`src/rtl/warp_pc_unit.sv`:
```
// Per-warp program counters with return-address stacks; resolves seq/branch/jump/call/ret/halt.
// Updates land one cycle after acceptance; reads are combinational; no backpressure, ignored updates are dropped.
module warp_pc_unit #(
    parameter int PC_ADDR_WIDTH = 8,
    parameter int NUM_WARPS     = 4,
    parameter int INSTR_BYTES   = 2,
    parameter int STACK_DEPTH   = 4,
    parameter int WARP_W        = $clog2(NUM_WARPS)
) (
    input  logic                     clk,
    input  logic                     reset,
    input  logic                     start,
    input  logic [PC_ADDR_WIDTH-1:0] start_pc,
    input  logic                     upd_valid,
    input  logic [WARP_W-1:0]        upd_warp,
    input  logic [3:0]               upd_opcode,
    input  logic                     cmp_lt,
    input  logic                     cmp_eq,
    input  logic [PC_ADDR_WIDTH-1:0] br_target,
    input  logic [WARP_W-1:0]        rd_warp,
    output logic [PC_ADDR_WIDTH-1:0] rd_pc,
    output logic                     rd_running,
    output logic                     upd_taken,
    output logic [NUM_WARPS-1:0]     warp_halted,
    output logic [NUM_WARPS-1:0]     stack_err,
    output logic                     all_done
);

    localparam int SP_W  = $clog2(STACK_DEPTH + 1);
    localparam int IDX_W = (STACK_DEPTH > 1) ? $clog2(STACK_DEPTH) : 1;
    localparam logic [SP_W-1:0]          DEPTH_SP = SP_W'(STACK_DEPTH);
    localparam logic [PC_ADDR_WIDTH-1:0] INC      = PC_ADDR_WIDTH'(INSTR_BYTES);

    typedef enum logic [1:0] {IDLE, RUN, HALTED} warp_state_t;

    warp_state_t              state_q [NUM_WARPS];
    logic [PC_ADDR_WIDTH-1:0] pc_q    [NUM_WARPS];
    logic [SP_W-1:0]          sp_q    [NUM_WARPS];
    logic [PC_ADDR_WIDTH-1:0] stack_q [NUM_WARPS][STACK_DEPTH];

    logic [PC_ADDR_WIDTH-1:0] cur_pc, seq, nxt_pc;
    logic [SP_W-1:0]          cur_sp, nxt_sp;
    logic [IDX_W-1:0]         top_idx, push_idx;
    logic                     accept, push, halt, err, taken;

    assign accept = upd_valid && !start && (state_q[upd_warp] == RUN);

    always_comb begin
        cur_pc   = pc_q[upd_warp];
        cur_sp   = sp_q[upd_warp];
        seq      = cur_pc + INC;
        top_idx  = IDX_W'(cur_sp - SP_W'(1));
        push_idx = IDX_W'(cur_sp);
        nxt_pc   = seq;
        nxt_sp   = cur_sp;
        push     = 1'b0;
        halt     = 1'b0;
        err      = 1'b0;
        taken    = 1'b0;
        case (upd_opcode)
            4'd4:  taken = !cmp_eq;
            4'd5:  taken = cmp_eq;
            4'd6:  taken = cmp_lt && !cmp_eq;
            4'd7:  taken = !cmp_lt && !cmp_eq;
            4'd8:  taken = 1'b1;
            4'd9: begin
                if (cur_sp < DEPTH_SP) begin
                    push   = 1'b1;
                    nxt_sp = cur_sp + SP_W'(1);
                    taken  = 1'b1;
                end else begin
                    err  = 1'b1;
                    halt = 1'b1;
                end
            end
            4'd10: begin
                if (cur_sp != '0) begin
                    nxt_sp = cur_sp - SP_W'(1);
                    taken  = 1'b1;
                end else begin
                    err  = 1'b1;
                    halt = 1'b1;
                end
            end
            4'd15: halt = 1'b1;
            default: ;
        endcase
        // Taken branch/jump/call go to br_target; a taken RET goes to the popped entry.
        if (halt)
            nxt_pc = cur_pc;
        else if (taken)
            nxt_pc = (upd_opcode == 4'd10) ? stack_q[upd_warp][top_idx] : br_target;
    end

    always_ff @(posedge clk) begin
        if (reset) begin
            for (int w = 0; w < NUM_WARPS; w++) begin
                state_q[w] <= IDLE;
                pc_q[w]    <= '0;
                sp_q[w]    <= '0;
            end
            stack_err <= '0;
            upd_taken <= 1'b0;
        end else if (start) begin
            for (int w = 0; w < NUM_WARPS; w++) begin
                state_q[w] <= RUN;
                pc_q[w]    <= start_pc;
                sp_q[w]    <= '0;
            end
            stack_err <= '0;
            upd_taken <= 1'b0;
        end else begin
            upd_taken <= accept && taken;
            if (accept) begin
                pc_q[upd_warp] <= nxt_pc;
                sp_q[upd_warp] <= nxt_sp;
                if (push)
                    stack_q[upd_warp][push_idx] <= seq;
                if (halt)
                    state_q[upd_warp] <= HALTED;
                if (err)
                    stack_err[upd_warp] <= 1'b1;
            end
        end
    end

    always_comb begin
        warp_halted = '0;
        for (int w = 0; w < NUM_WARPS; w++)
            warp_halted[w] = (state_q[w] == HALTED);
    end

    assign all_done   = &warp_halted;
    assign rd_pc      = pc_q[rd_warp];
    assign rd_running = (state_q[rd_warp] == RUN);

endmodule

```
`config.mk`:
```
export PLATFORM = ihp-sg13g2
export DESIGN_NAME = warp_pc_unit
export DESIGN_NICKNAME = d
export VERILOG_FILES = /design/src/rtl/warp_pc_unit.sv
export SDC_FILE = /design/constraint.sdc
export NUM_CORES = 1
export LEC_CHECK = 0
export ABC_CLOCK_PERIOD_IN_PS = 2400
export BUFFER_PORTS_ARGS = -buffer_cell sg13g2_buf_2
export CORE_UTILIZATION = 45
export DETAILED_ROUTE_END_ITERATION = 10
export PLACE_DENSITY = 0.74
export SKIP_LAST_GASP = 1
export SLEW_MARGIN = 20
export SYNTH_ARGS = -nofsm -noshare
export SYNTH_HDL_FRONTEND = slang
export SYNTH_SLANG_ARGS = --single-unit
```
`constraint.sdc`:
```
create_clock -name clk -period 2.4 [get_ports clk]
set_clock_uncertainty 0.1 [all_clocks]
set_input_delay 0.6 -clock clk [delete_from_list [all_inputs] [get_ports clk]]
set_output_delay 0.6 -clock clk [all_outputs]
set_load 0.005 [all_outputs]
```
==> summary.md, run 1 <==
## Run status
* **result of the run** finished with violations
* **violations in the final reports** fanout limit

## Setup path
* **Worst EP required** 2550 ps
* **maximum fanout along the worst path** 8
* **crit path kind** primary input to register
* **arrival time at the worst endpoint** 2180 ps
* **largest stage delay on the critical path** 190 ps
* **Worst Reg2Reg Path Length in Cells** 7
* **crit-path cells** buf_2 > buf_2 > buf_8 > buf_2 > mux4_1 > nand4_1 > nor2_1 > xor2_1 > buf_2 > buf_1 > mux2_1
* **crit path launch type** primary input
* **critical path capture point type** register
* **CP dominant cell by count** buf_2
* **master of the slowest instance on the critical path** mux4_1

## Placement
* **pre-CTS setup slack** 53.3 ps
* **placer's final routability congestion estimate** 0.477
* **HPWL reported at the end of detailed placement** 27.3 mm
* **count of input and output buffers** 48
* **cell area after placement** 20200 µm²

## Synthesis
* **Seq/Total Area, Yosys** 51.0%
* **main combinational cell family by area after synthesis** multiplexers
* **per-instance average area after synthesis** 21.9 µm²
* **distinct cell type count after synthesis** 33
* **Synth Cell Area** 17800 µm²
* **share of the synthesized area in compound gates (AO/OA/AOI/OAI)** 7.53%
* **Synth Warn #** 1
* **simple-gate portion of the synthesized area** 10.4%
* **cell count after synthesis** 812
* **multiplexer share of the synthesized area** 25.6%
* **synthesis-stage register bit count** 185
* **XOR/XNOR share of the synthesized area** 0.653%

## Route
* **detailed-routing iteration count for the pre-antenna-repair pass** 5
* **Initial DRC Count** 417
* **DR vias** 7232
* **detailed-route wire length per cell** 30.8 µm
* **Via-to-Cell Ratio** 6.22
* **drt total wl** 35.8 mm
* **remaining antenna violation count after routing** 0
* **Residual DRC** 0

## Clocking
* **buffer levels on the longest clock path** 3
* **CTS tree** done
* **CTS resizes** 0
* **total number of clock tree sinks** 185
* **Post-CTS Setup Repair Bufs** 0
* **later-pin clock latency in the skew report** 370 ps
* **Inserted Clock Buffers** 49
* **clk slew on worst S/H paths** 30 ps
* **Post-CTS Hold Fix Bufs** 0
* **CTS root buf** buf_8
* **maximum level of the CTS H-tree** 5

## Global route
* **global-route wire length before repair** 54.2 mm
* **antenna violations before repair** 0
* **via count of the first global-routing pass** 7482
* **maximum number of pins on one net before global-route repair** 17
* **GR Util All Layers** 8.67%
* **Remaining Overflow, GRT** 0

## Cells and area
* **most used cells in the layout excluding fill and tap cells** 185 x dfrbpq_1, 185 x tiehi, 125 x mux2_1
* **final std cell area, no fill** 21800 µm²
* **growth of design area from synthesis to finish** 22.6%
* **fraction of layout cells with a size suffix above 1** 13.6%
* **Fillers** 1971
* **antenna cells** 0
* **count of nets after finishing** 1188

## Floorplanning
* **Initial Util** 45.6%
* **area enclosed by the die boundary** 54600 µm²
* **height of the chip** 234 µm
* **Well-Tap Cells** 0
* **area of the core** 39000 µm²
* **std cell rows** 52
* **boundary pin count** 49
* **Die X** 234 µm

## STA
* **Final Max Slew Viols** 0
* **transition at the pin with the smallest max-transition slack** 442 ps
* **RSZ-0062 raised after global routing** false
* **max-fanout violation count** 1
* **Tmin final** 2020 ps
* **fmax** 495 MHz
* **Slew headroom** 82.4%
* **count of final hold-check violations** 0
* **final setup fails** 0
* **total negative slack** 0 ps
* **min setup slack post-route** 379 ps
* **portion of the clock cycle consumed by the worst path in the final layout** 84.2%

## Power
* **VDD IR max** 4.88 mV
* **power per unit of standard cell area** 354 nW/µm²
* **Static Leakage** 1220 nW

## Hold path
* **number of cells on the worst hold path** 2
* **Hold Path Class** register to register

## Flow run
* **number of violations of the max-capacitance limit** 0

## per-layer routing
metal   routed length, µm  share of wire (%)  global-route usage, %
Metal5                 10              0.028                      0
Metal4               1290                3.6                  0.112
Metal3              15700                 44                   13.5
Metal2              18800                 53                   22.0
## registers in the layout (all words and copies together), names as in the netlist
name       count
upd_taken      1
stack_err      4
sp_q          12
pc_q          32
state_q        8
stack_q      128
## cells in the mapped netlist
| cell type | count | share of area (%) |
|---|---|---|
| a22oi_1 | 28 | 1.7 |
| dfrbpq_1 | 185 | 51 |
| buf_4 | 8 | 0.65 |
| xnor2_1 | 3 | 0.25 |
| a21oi_1 | 36 | 1.8 |
| nand3_1 | 20 | 1.0 |
| nor2_1 | 63 | 2.6 |
| nor2b_1 | 16 | 0.82 |
| nand4_1 | 4 | 0.25 |
| buf_8 | 3 | 0.40 |
| and2_1 | 22 | 1.1 |
| and4_1 | 3 | 0.25 |
| mux4_1 | 60 | 13 |
| buf_2 | 31 | 1.6 |
| buf_1 | 41 | 1.7 |
| nand3b_1 | 2 | 0.14 |
| nand2_1 | 27 | 1.1 |
| and3_1 | 1 | 0.071 |
| inv_1 | 7 | 0.21 |
| nor4_1 | 1 | 0.061 |
| o21ai_1 | 56 | 2.9 |
| a21o_1 | 10 | 0.71 |
| xor2_1 | 5 | 0.41 |
| nand2b_1 | 14 | 0.71 |
| tiehi | 1 | 0.041 |
| buf_16 | 1 | 0.26 |
| nor3_1 | 10 | 0.51 |
| or2_1 | 13 | 0.66 |
| a221oi_1 | 5 | 0.41 |
| mux2_1 | 125 | 13 |
| nor4_2 | 5 | 0.61 |
| or4_1 | 5 | 0.41 |
| nand2_2 | 1 | 0.061 |
## layout make-up
cell class	instances	area (µm²)	share of cell area (%)
Timing Repair Buffer	195	1950	8.94
Clock buffer	49	1500	6.90
Tie cell	185	1340	6.16
Multi-Input combinational cell	535	7850	36.0
Inverter	7	38.1	0.175
Clock inverter	7	38.1	0.175
Sequential cell	185	9060	41.6
## power breakdown
group | total, mW | switching [mW] | internal [mW]
sequential | 4.24 | 0.0206 | 4.22
clock | 2.98 | 0.996 | 1.99
combinational | 0.482 | 0.262 | 0.220
## cells by family after synthesis
logic type	after synthesis
flip-flops	185
other	1
AO/OA/AOI/OAI	135
XOR/XNOR	8
buffers and inverters	91
AND/OR/NAND/NOR	207
multiplexers	185
## final timing paths
| kind | startpoint | end | slack (ps) |
|---|---|---|---|
| worst min register to register | stack_err[3] | stack_err[3] | 180 |
| worst max-delay path | upd_warp[1] | stack_q[1][15] | 380 |
| worst min-delay path | stack_err[3] | stack_err[3] | 180 |
| worst max register to register | sp_q[3][2] | stack_q[1][15] | 570 |
## worst max-delay path, delay by kind of cell
kind	cells	cell delay, ps
simple gates	2	280
buf+inv	6	830
xor+xnor	1	150
mux	2	310
## metrics by stage
stage / hold WS, ps / util (%) / cells / total power [mW]
3_5_place_dp: 176 / 52.0 / 1107 / 4.75
3_3_place_gp: 172 / 52.0 / 1107 / 4.74
2_1_floorplan: 162 / - / 996 / 4.60
5_1_grt: 200 / 55.9 / 1163 / 7.90
4_1_cts: 184 / 55.9 / 1163 / 7.72
6_report: 182 / 55.9 / 1163 / 7.71
No activity file was read; power rests on OpenSTA's default activity.
==> run 2, diff against run 1 <==
Settings changed: ABC_CLOCK_PERIOD_IN_PS 2400 to 1850, PLACE_DENSITY 0.74 to 0.77.
Clock period 2.4 ns to 1.85 ns, I/O delays scaled along.
==> run 2 against run 1 <==
Compared with the run above:
- the flow still finishes with violations (fanout limit)
- routed wire length is 0.28% higher
- sequential cell count stayed put
- via count is 3.7% higher
- first-iteration DRC count is 11% higher
- clock-buffer cell count stayed put
- register-to-register slack worse by 470 ps
- non-clock buffer count is 55 higher
- clock power is 30% higher
- worst hold slack worse by 2.4 ps
- power is 30% higher
- sequential share of layout area is 1.2 points lower
- core utilization is 1.7 points higher
- largest power group unchanged
==> summary.md, run 2 (synthesis gave the netlist of run 1 again) <==
## Flow run
* **number of violations of the max-capacitance limit** 0, unchanged

## Global route
* **via count of the first global-routing pass** 7819, +4.5%
* **Remaining Overflow, GRT** 0, unchanged
* **GR Util All Layers** 8.77%, +0.095 points
* **maximum number of pins on one net before global-route repair** 17, unchanged
* **global-route wire length before repair** 55.0 mm, +1.4%
* **antenna violations before repair** 0, unchanged

## Placement
* **count of input and output buffers** 48, unchanged
* **cell area after placement** 20900 µm², +3.1%
* **HPWL reported at the end of detailed placement** 27.9 mm, +2.4%
* **placer's final routability congestion estimate** 0.453, -5.0%

## Setup path
* **critical path capture point type** register
* **CP dominant cell by count** buf_2
* **largest stage delay on the critical path** 230 ps, +40 ps
* **critical path buffer and inverter count** 2, -4
* **crit path kind** primary input to register
* **maximum fanout along the worst path** 7, -1
* **crit-path cells** buf_2 > mux4_1 > or4_1 > nor4_2 > nand2_1 > nor2_1 > buf_2 > mux2_1
* **worst reg2reg setup slack** 100 ps, -470 ps
* **master of the slowest instance on the critical path** or4_1
* **category of cells accounting for the largest share of critical-path delay** simple AND/OR/NAND/NOR gates
* **start of the worst register-to-register path** sp_q[1][2]
* **Worst Reg2Reg Path Length in Cells** 7, unchanged
* **arrival time at the worst endpoint** 1930 ps, -250 ps
* **Worst EP required** 2010 ps, -540 ps
* **crit path launch type** primary input
* **endpoint of the lowest-slack register-to-register path** stack_q[2][27]

## STA
* **worst hold slack** 179 ps, -2.43 ps
* **max-fanout violation count** 1, unchanged
* **portion of the clock cycle consumed by the worst path in the final layout** 96.0%
* **Tmin final** 1780 ps
* **transition at the pin with the smallest max-transition slack** 301 ps, -141 ps
* **Slew headroom** 88.0%, +5.6 points
* **Final Max Slew Viols** 0, unchanged
* **RSZ-0062 raised after global routing** true
* **fmax** 563 MHz
* **count of final hold-check violations** 0, unchanged
* **final setup fails** 0, unchanged

## Route
* **Via-to-Cell Ratio** 6.16, -1.0%
* **drt total wl** 35.9 mm, +0.28%
* **DR vias** 7497, +3.7%
* **Residual DRC** 0, unchanged
* **detailed-routing iteration count for the pre-antenna-repair pass** 5, unchanged
* **Initial DRC Count** 464, +11%
* **detailed-route wire length per cell** 29.5 µm, -4.3%
* **remaining antenna violation count after routing** 0, unchanged

## Run status
* **result of the run** finished with violations
* **violations in the final reports** fanout limit

## Cells and area
* **count of nets after finishing** 1243, +4.6%
* **most used cells in the layout excluding fill and tap cells** 185 x dfrbpq_1, 185 x tiehi, 125 x mux2_1
* **final std cell area, no fill** 22400 µm², +3.0%
* **register containing the most flip-flops in the final layout** stack_q
* **fraction of layout cells with a size suffix above 1** 16.6%, +3.0 points
* **biggest regs** stack_q (128), pc_q (32), sp_q (12)
* **Sequential cell area** 9060 µm², unchanged
* **antenna cells** 0, unchanged
* **max reg flops** 128, unchanged
* **growth of design area from synthesis to finish** 26.3%
* **area of the multi-input gates** 7890 µm², +0.46%
* **Fillers** 1929, -2.1%

## Hold path
* **launch instance of the worst min-delay path** stack_err[3]
* **number of cells on the worst hold path** 2, unchanged
* **Hold Path Class** register to register
* **destination of the worst hold path** stack_err[3]

## Power
* **VDD IR max** 6.92 mV, +42%
* **total power consumption of the routed design** 10.0 mW, +30%
* **Static Leakage** 1200 nW, -2.4%
* **power per unit of standard cell area** 448 nW/µm², +27%

## Floorplanning
* **height of the chip** 234 µm, unchanged
* **std cell rows** 52, unchanged
* **Initial Util** 45.6%, unchanged
* **Well-Tap Cells** 0, unchanged
* **area of the core** 39000 µm², unchanged
* **boundary pin count** 49, unchanged
* **area enclosed by the die boundary** 54600 µm², unchanged
* **Die X** 234 µm, unchanged

## Clocking
* **maximum level of the CTS H-tree** 5, unchanged
* **buffer levels on the longest clock path** 3, unchanged
* **total number of clock tree sinks** 185, unchanged
* **Inserted Clock Buffers** 49, unchanged
* **CTS tree** done
* **clk slew on worst S/H paths** 30 ps, about the same
* **later-pin clock latency in the skew report** 380 ps, about the same
* **CTS root buf** buf_8

## run 2: cell count changes in the layout (fill, tap and decap cells not counted), sizes merged
cell,change
buf,+55
## run 2: repair_timing
action	in CTS	in global routing
hold buffers	0	0
setup buffers	0	1
gates resized for setup	0	5
endpoints found under the setup margin	0	22
## run 2: worst reg2reg max path, stage by stage (launching register included)
cell,delay (ps)
dfrbpq_1,180
mux4_1,240
or4_1,230
nor4_2,130
nand2_1,190
nor2_1,220
buf_2,170
mux2_1,170
## run 2: layout make-up
cell class | count | share of cell area [%]
Clock inverter | 7 | 0.170
Multi-Input combinational cell | 535 | 35.2
Clock buffer | 49 | 6.70
Timing Repair Buffer | 250 | 11.4
Sequential cell | 185 | 40.4
Inverter | 7 | 0.170
Tie cell | 185 | 5.98
## run 2: stage by stage
step / cells / setup WS (ps) / utilization [%] / TNS [ps]
final: 1218 / 73.8 / 57.6 / 0
after global routing: 1218 / -29.5 / 57.6 / -172
after CTS: 1217 / 4.15 / 57.5 / 0
after detailed placement: 1161 / -357 / 53.5 / -36780
after global placement: 1161 / -352 / 53.5 / -37260
after floorplan: 996 / -53.3 / - / -2790
## run 2: layer usage
layer	track usage, %	vias up	wire, µm
Metal3	13.3	218	15100
Metal4	0.263	6	1550
Metal2	22.5	3477	19300
Metal1	-	3796	-
Metal5	0	-	41
## run 2: how the worst max path moves through the flow
stage,from,endpoint,slack (ps),cells past startpoint
6_report,upd_warp[0],stack_q[2][27],70,8
5_1_grt,state_q[1][0],stack_q[2][27],-30,7
4_1_cts,state_q[1][0],stack_q[1][30],4,7
3_5_place_dp,upd_warp[0],stack_q[1][27],-360,8
3_3_place_gp,upd_warp[0],stack_q[1][26],-350,8
2_1_floorplan,upd_warp[1],stack_q[0][22],-50,9
## run 2: report_power, final
group          internal, mW  switching (mW)  total, mW
Combinational         0.326           0.341      0.667
Clock                  2.58            1.29       3.87
Sequential             5.48          0.0276       5.51
Total                  8.38            1.66       10.0
==> run 3, diff against run 2 <==
Settings changed: ABC_AREA set to 1, HOLD_SLACK_MARGIN set to 0.15.
==> run 3 against run 2 <==
Compared with the run above:
- the flow still finishes with violations (fanout limit)
- largest power group unchanged
- core utilization rose by 1.9 points
- maximum frequency fell by 0.36%
- largest cell class unchanged
- critical endpoint is now stack_q[0][23]
- highest routed layer unchanged
- routed wire length rose by 6.2%
- sequential power barely moved
- worst hold slack improved by 7.7 ps
- clock-buffer cell count did not move
- sequential share of layout area fell by 0.055 points
==> summary.md, run 3 <==
## Run status
* **result of the run** finished with violations
* **violations in the final reports** fanout limit

## Synthesis
* **per-instance average area after synthesis** 15.8 µm², -28%
* **leading cell type by number of instances after synthesis** nand2_1
* **leading post-synthesis cells by cell area** dfrbpq_1 52%, nand2_1 12%, o21ai_1 7.2%
* **Synth Cell Area** 17300 µm², -2.6%
* **synthesis-stage register bit count** 185, unchanged
* **Commonest cells post-synth** 283 x nand2_1, 185 x dfrbpq_1, 138 x o21ai_1
* **cell count after synthesis** 1097, +35%
* **Most used DFF post-synth** dfrbpq_1
* **Seq/Total Area, Yosys** 52.4%, +1.4 points
* **distinct cell type count after synthesis** 35, +6.1%
* **area share of the largest cell type after synthesis** 52.4%, +1.4 points
* **area leader, netlist** dfrbpq_1
* **Synth Warn #** 1, unchanged

## Cells and area
* **fraction of layout cells with a size suffix above 1** 18.0%, +1.4 points
* **max reg flops** 128, unchanged
* **final instance count without filler cells** 1554, +28%
* **growth of design area from synthesis to finish** 29.8%
* **final std cell area, no fill** 22500 µm², +0.14%
* **register containing the most flip-flops in the final layout** stack_q
* **Sequential cell area** 9060 µm², unchanged
* **most used cells in the layout excluding fill and tap cells** 280 x nand2_1, 185 x dfrbpq_1, 185 x tiehi
* **biggest regs** stack_q (128), pc_q (32), sp_q (12)
* **antenna cells** 0, unchanged
* **commonest non-fill, non-tap cell in the layout** nand2_1
* **count of nets after finishing** 1579, +27%
* **area of the multi-input gates** 7090 µm², -10%
* **fraction of the core area covered by cells at the end of the flow** 59.5%, +1.9 points
* **Fillers** 1951, +1.1%

## STA
* **worst hold slack** 187 ps, +7.73 ps
* **Slew headroom** 89.2%, +1.2 points
* **min setup slack post-route** 67.4 ps, -6.37 ps
* **final setup fails** 0, unchanged
* **transition at the pin with the smallest max-transition slack** 270 ps, -30.3 ps
* **portion of the clock cycle consumed by the worst path in the final layout** 96.4%, +0.34 points
* **Tmin final** 1780 ps, +6.37 ps
* **total negative slack** 0 ps, unchanged
* **Final Max Slew Viols** 0, unchanged
* **count of final hold-check violations** 0, unchanged
* **fmax** 561 MHz, -0.36%
* **max-fanout violation count** 1, unchanged

## Power
* **Static Leakage** 1110 nW, -7.5%
* **total power consumption of the routed design** 9.98 mW, -0.68%
* **power per unit of standard cell area** 444 nW/µm², -0.82%
* **VDD IR max** 8.27 mV, +19%

## Setup path
* **maximum fanout along the worst path** 5, -2
* **critical path capture point type** register
* **CP dominant cell by count** nor2_2
* **largest stage delay on the critical path** 150 ps, -80 ps
* **Worst EP required** 1980 ps, -30 ps
* **crit path launch type** primary input
* **crit path kind** primary input to register
* **crit-path cells** buf_4 > buf_8 > inv_8 > nor2_2 > buf_1 > buf_4 > nand2_1 > nand2_1 > nor2_2 > nor2_2 > nand3_1 > nor2b_2 > nand3_1 > and2_2 > buf_2 > o21ai_1
* **master of the slowest instance on the critical path** and2_2
* **arrival time at the worst endpoint** 1910 ps, -20 ps

## Placement
* **cell area after placement** 20800 µm², -0.23%
* **instance count after placement with tap cells included** 1495, +29%
* **HPWL reported at the end of detailed placement** 29.4 mm, +5.2%
* **pre-CTS setup slack** -361 ps, -3.70 ps
* **placer's final routability congestion estimate** 0.491, +8.5%
* **count of input and output buffers** 48, unchanged

## Global route
* **global-route wire length before repair** 60.0 mm, +9.1%
* **maximum number of pins on one net before global-route repair** 17, unchanged
* **GR Util All Layers** 9.49%, +0.72 points
* **Remaining Overflow, GRT** 0, unchanged
* **antenna violations before repair** 0, unchanged
* **via count of the first global-routing pass** 9053, +16%

## Floorplanning
* **area enclosed by the die boundary** 53400 µm², -2.2%
* **boundary pin count** 49, unchanged
* **Initial Util** 45.8%, +0.23 points
* **Die X** 231 µm, -1.1%
* **Well-Tap Cells** 0, unchanged
* **area of the core** 37800 µm², -3.1%
* **std cell rows** 51, -1.9%
* **height of the chip** 231 µm, -1.1%

## Clocking
* **Inserted Clock Buffers** 49, unchanged
* **CTS root buf** buf_8
* **later-pin clock latency in the skew report** 370 ps, about the same
* **maximum level of the CTS H-tree** 5, unchanged
* **total number of clock tree sinks** 185, unchanged
* **clk slew on worst S/H paths** 30 ps, about the same
* **CTS tree** done
* **buffer levels on the longest clock path** 3, unchanged

## Route
* **Initial DRC Count** 553, +19%
* **remaining antenna violation count after routing** 0, unchanged
* **detailed-route wire length per cell** 24.6 µm, -17%
* **Via-to-Cell Ratio** 5.72, -7.0%
* **detailed-routing iteration count for the pre-antenna-repair pass** 5, unchanged
* **DR vias** 8892, +19%
* **drt total wl** 38.2 mm, +6.2%
* **Residual DRC** 0, unchanged

## Hold path
* **Hold Path Class** register to register

## Flow run
* **number of violations of the max-capacitance limit** 0, unchanged

-- run 3: changes by cell type after synthesis, moves of 14 or more --
cell / delta
mux2_1: -108
nor2b_1: +16
a21oi_1: +44
buf_1: -22
buf_2: -14
and2_1: -21
nand2_2: +29
nand2_1: +256
inv_1: +42
a22oi_1: +50
nor2_1: -15
o21ai_1: +82
mux4_1: -60
-- run 3: critical path, delay by kind of cell --
family	cells	cell delay, ps
compound gates	1	110
buf+inv	6	510
simple gates	9	810
-- run 3: worst paths after layout --
check        cells past startpoint  slack [ps]      startpoint             end
max                             16          70     upd_warp[1]  stack_q[0][23]
min                              2         190  stack_q[2][31]  stack_q[2][31]
max reg2reg                     14         260      sp_q[3][0]      pc_q[2][7]
min reg2reg                      2         190  stack_q[2][31]  stack_q[2][31]
-- run 3: area by class of cell --
| cell class | instances | share of cell area [%] |
|---|---|---|
| tie | 185 | 5.97 |
| timing repair buffer | 282 | 13.7 |
| sequential | 185 | 40.3 |
| clock buffer | 49 | 6.69 |
| multi-input combinational | 791 | 31.5 |
| inverter | 55 | 1.56 |
| clock inverter | 7 | 0.170 |
-- run 3: logic make-up after synthesis --
logic type / Yosys count / synth area share [%]
xor+xnor: 4 / 0.336
buf+inv: 120 / 6.74
other cells: 1 / 0.0419
compound gates: 305 / 17.0
mux: 17 / 1.78
simple gates: 465 / 21.7
flops: 185 / 52.4
-- run 3: timing repair --
| action | in CTS | in global routing |
|---|---|---|
| hold buffers | 1 | 0 |
| endpoints found under the hold margin | 3 | 0 |
| endpoints found under the setup margin | 0 | 80 |
| resized for setup | 0 | 16 |
| setup buffers | 0 | 2 |
-- run 3: power by group --
part	internal, mW	total, mW	switching [mW]
combinational	0.243	0.611	0.367
sequential	5.48	5.51	0.0269
clock	2.58	3.86	1.28
-- run 3: layer usage --
layer	global-route usage, %	wire length, µm	vias up	share of wire, %
Metal5	0	12	-	0.031
Metal4	0.316	1550	4	4.1
Metal3	15.7	17500	262	46
Metal2	22.7	19100	4037	50
Metal1	-	-	4589	-
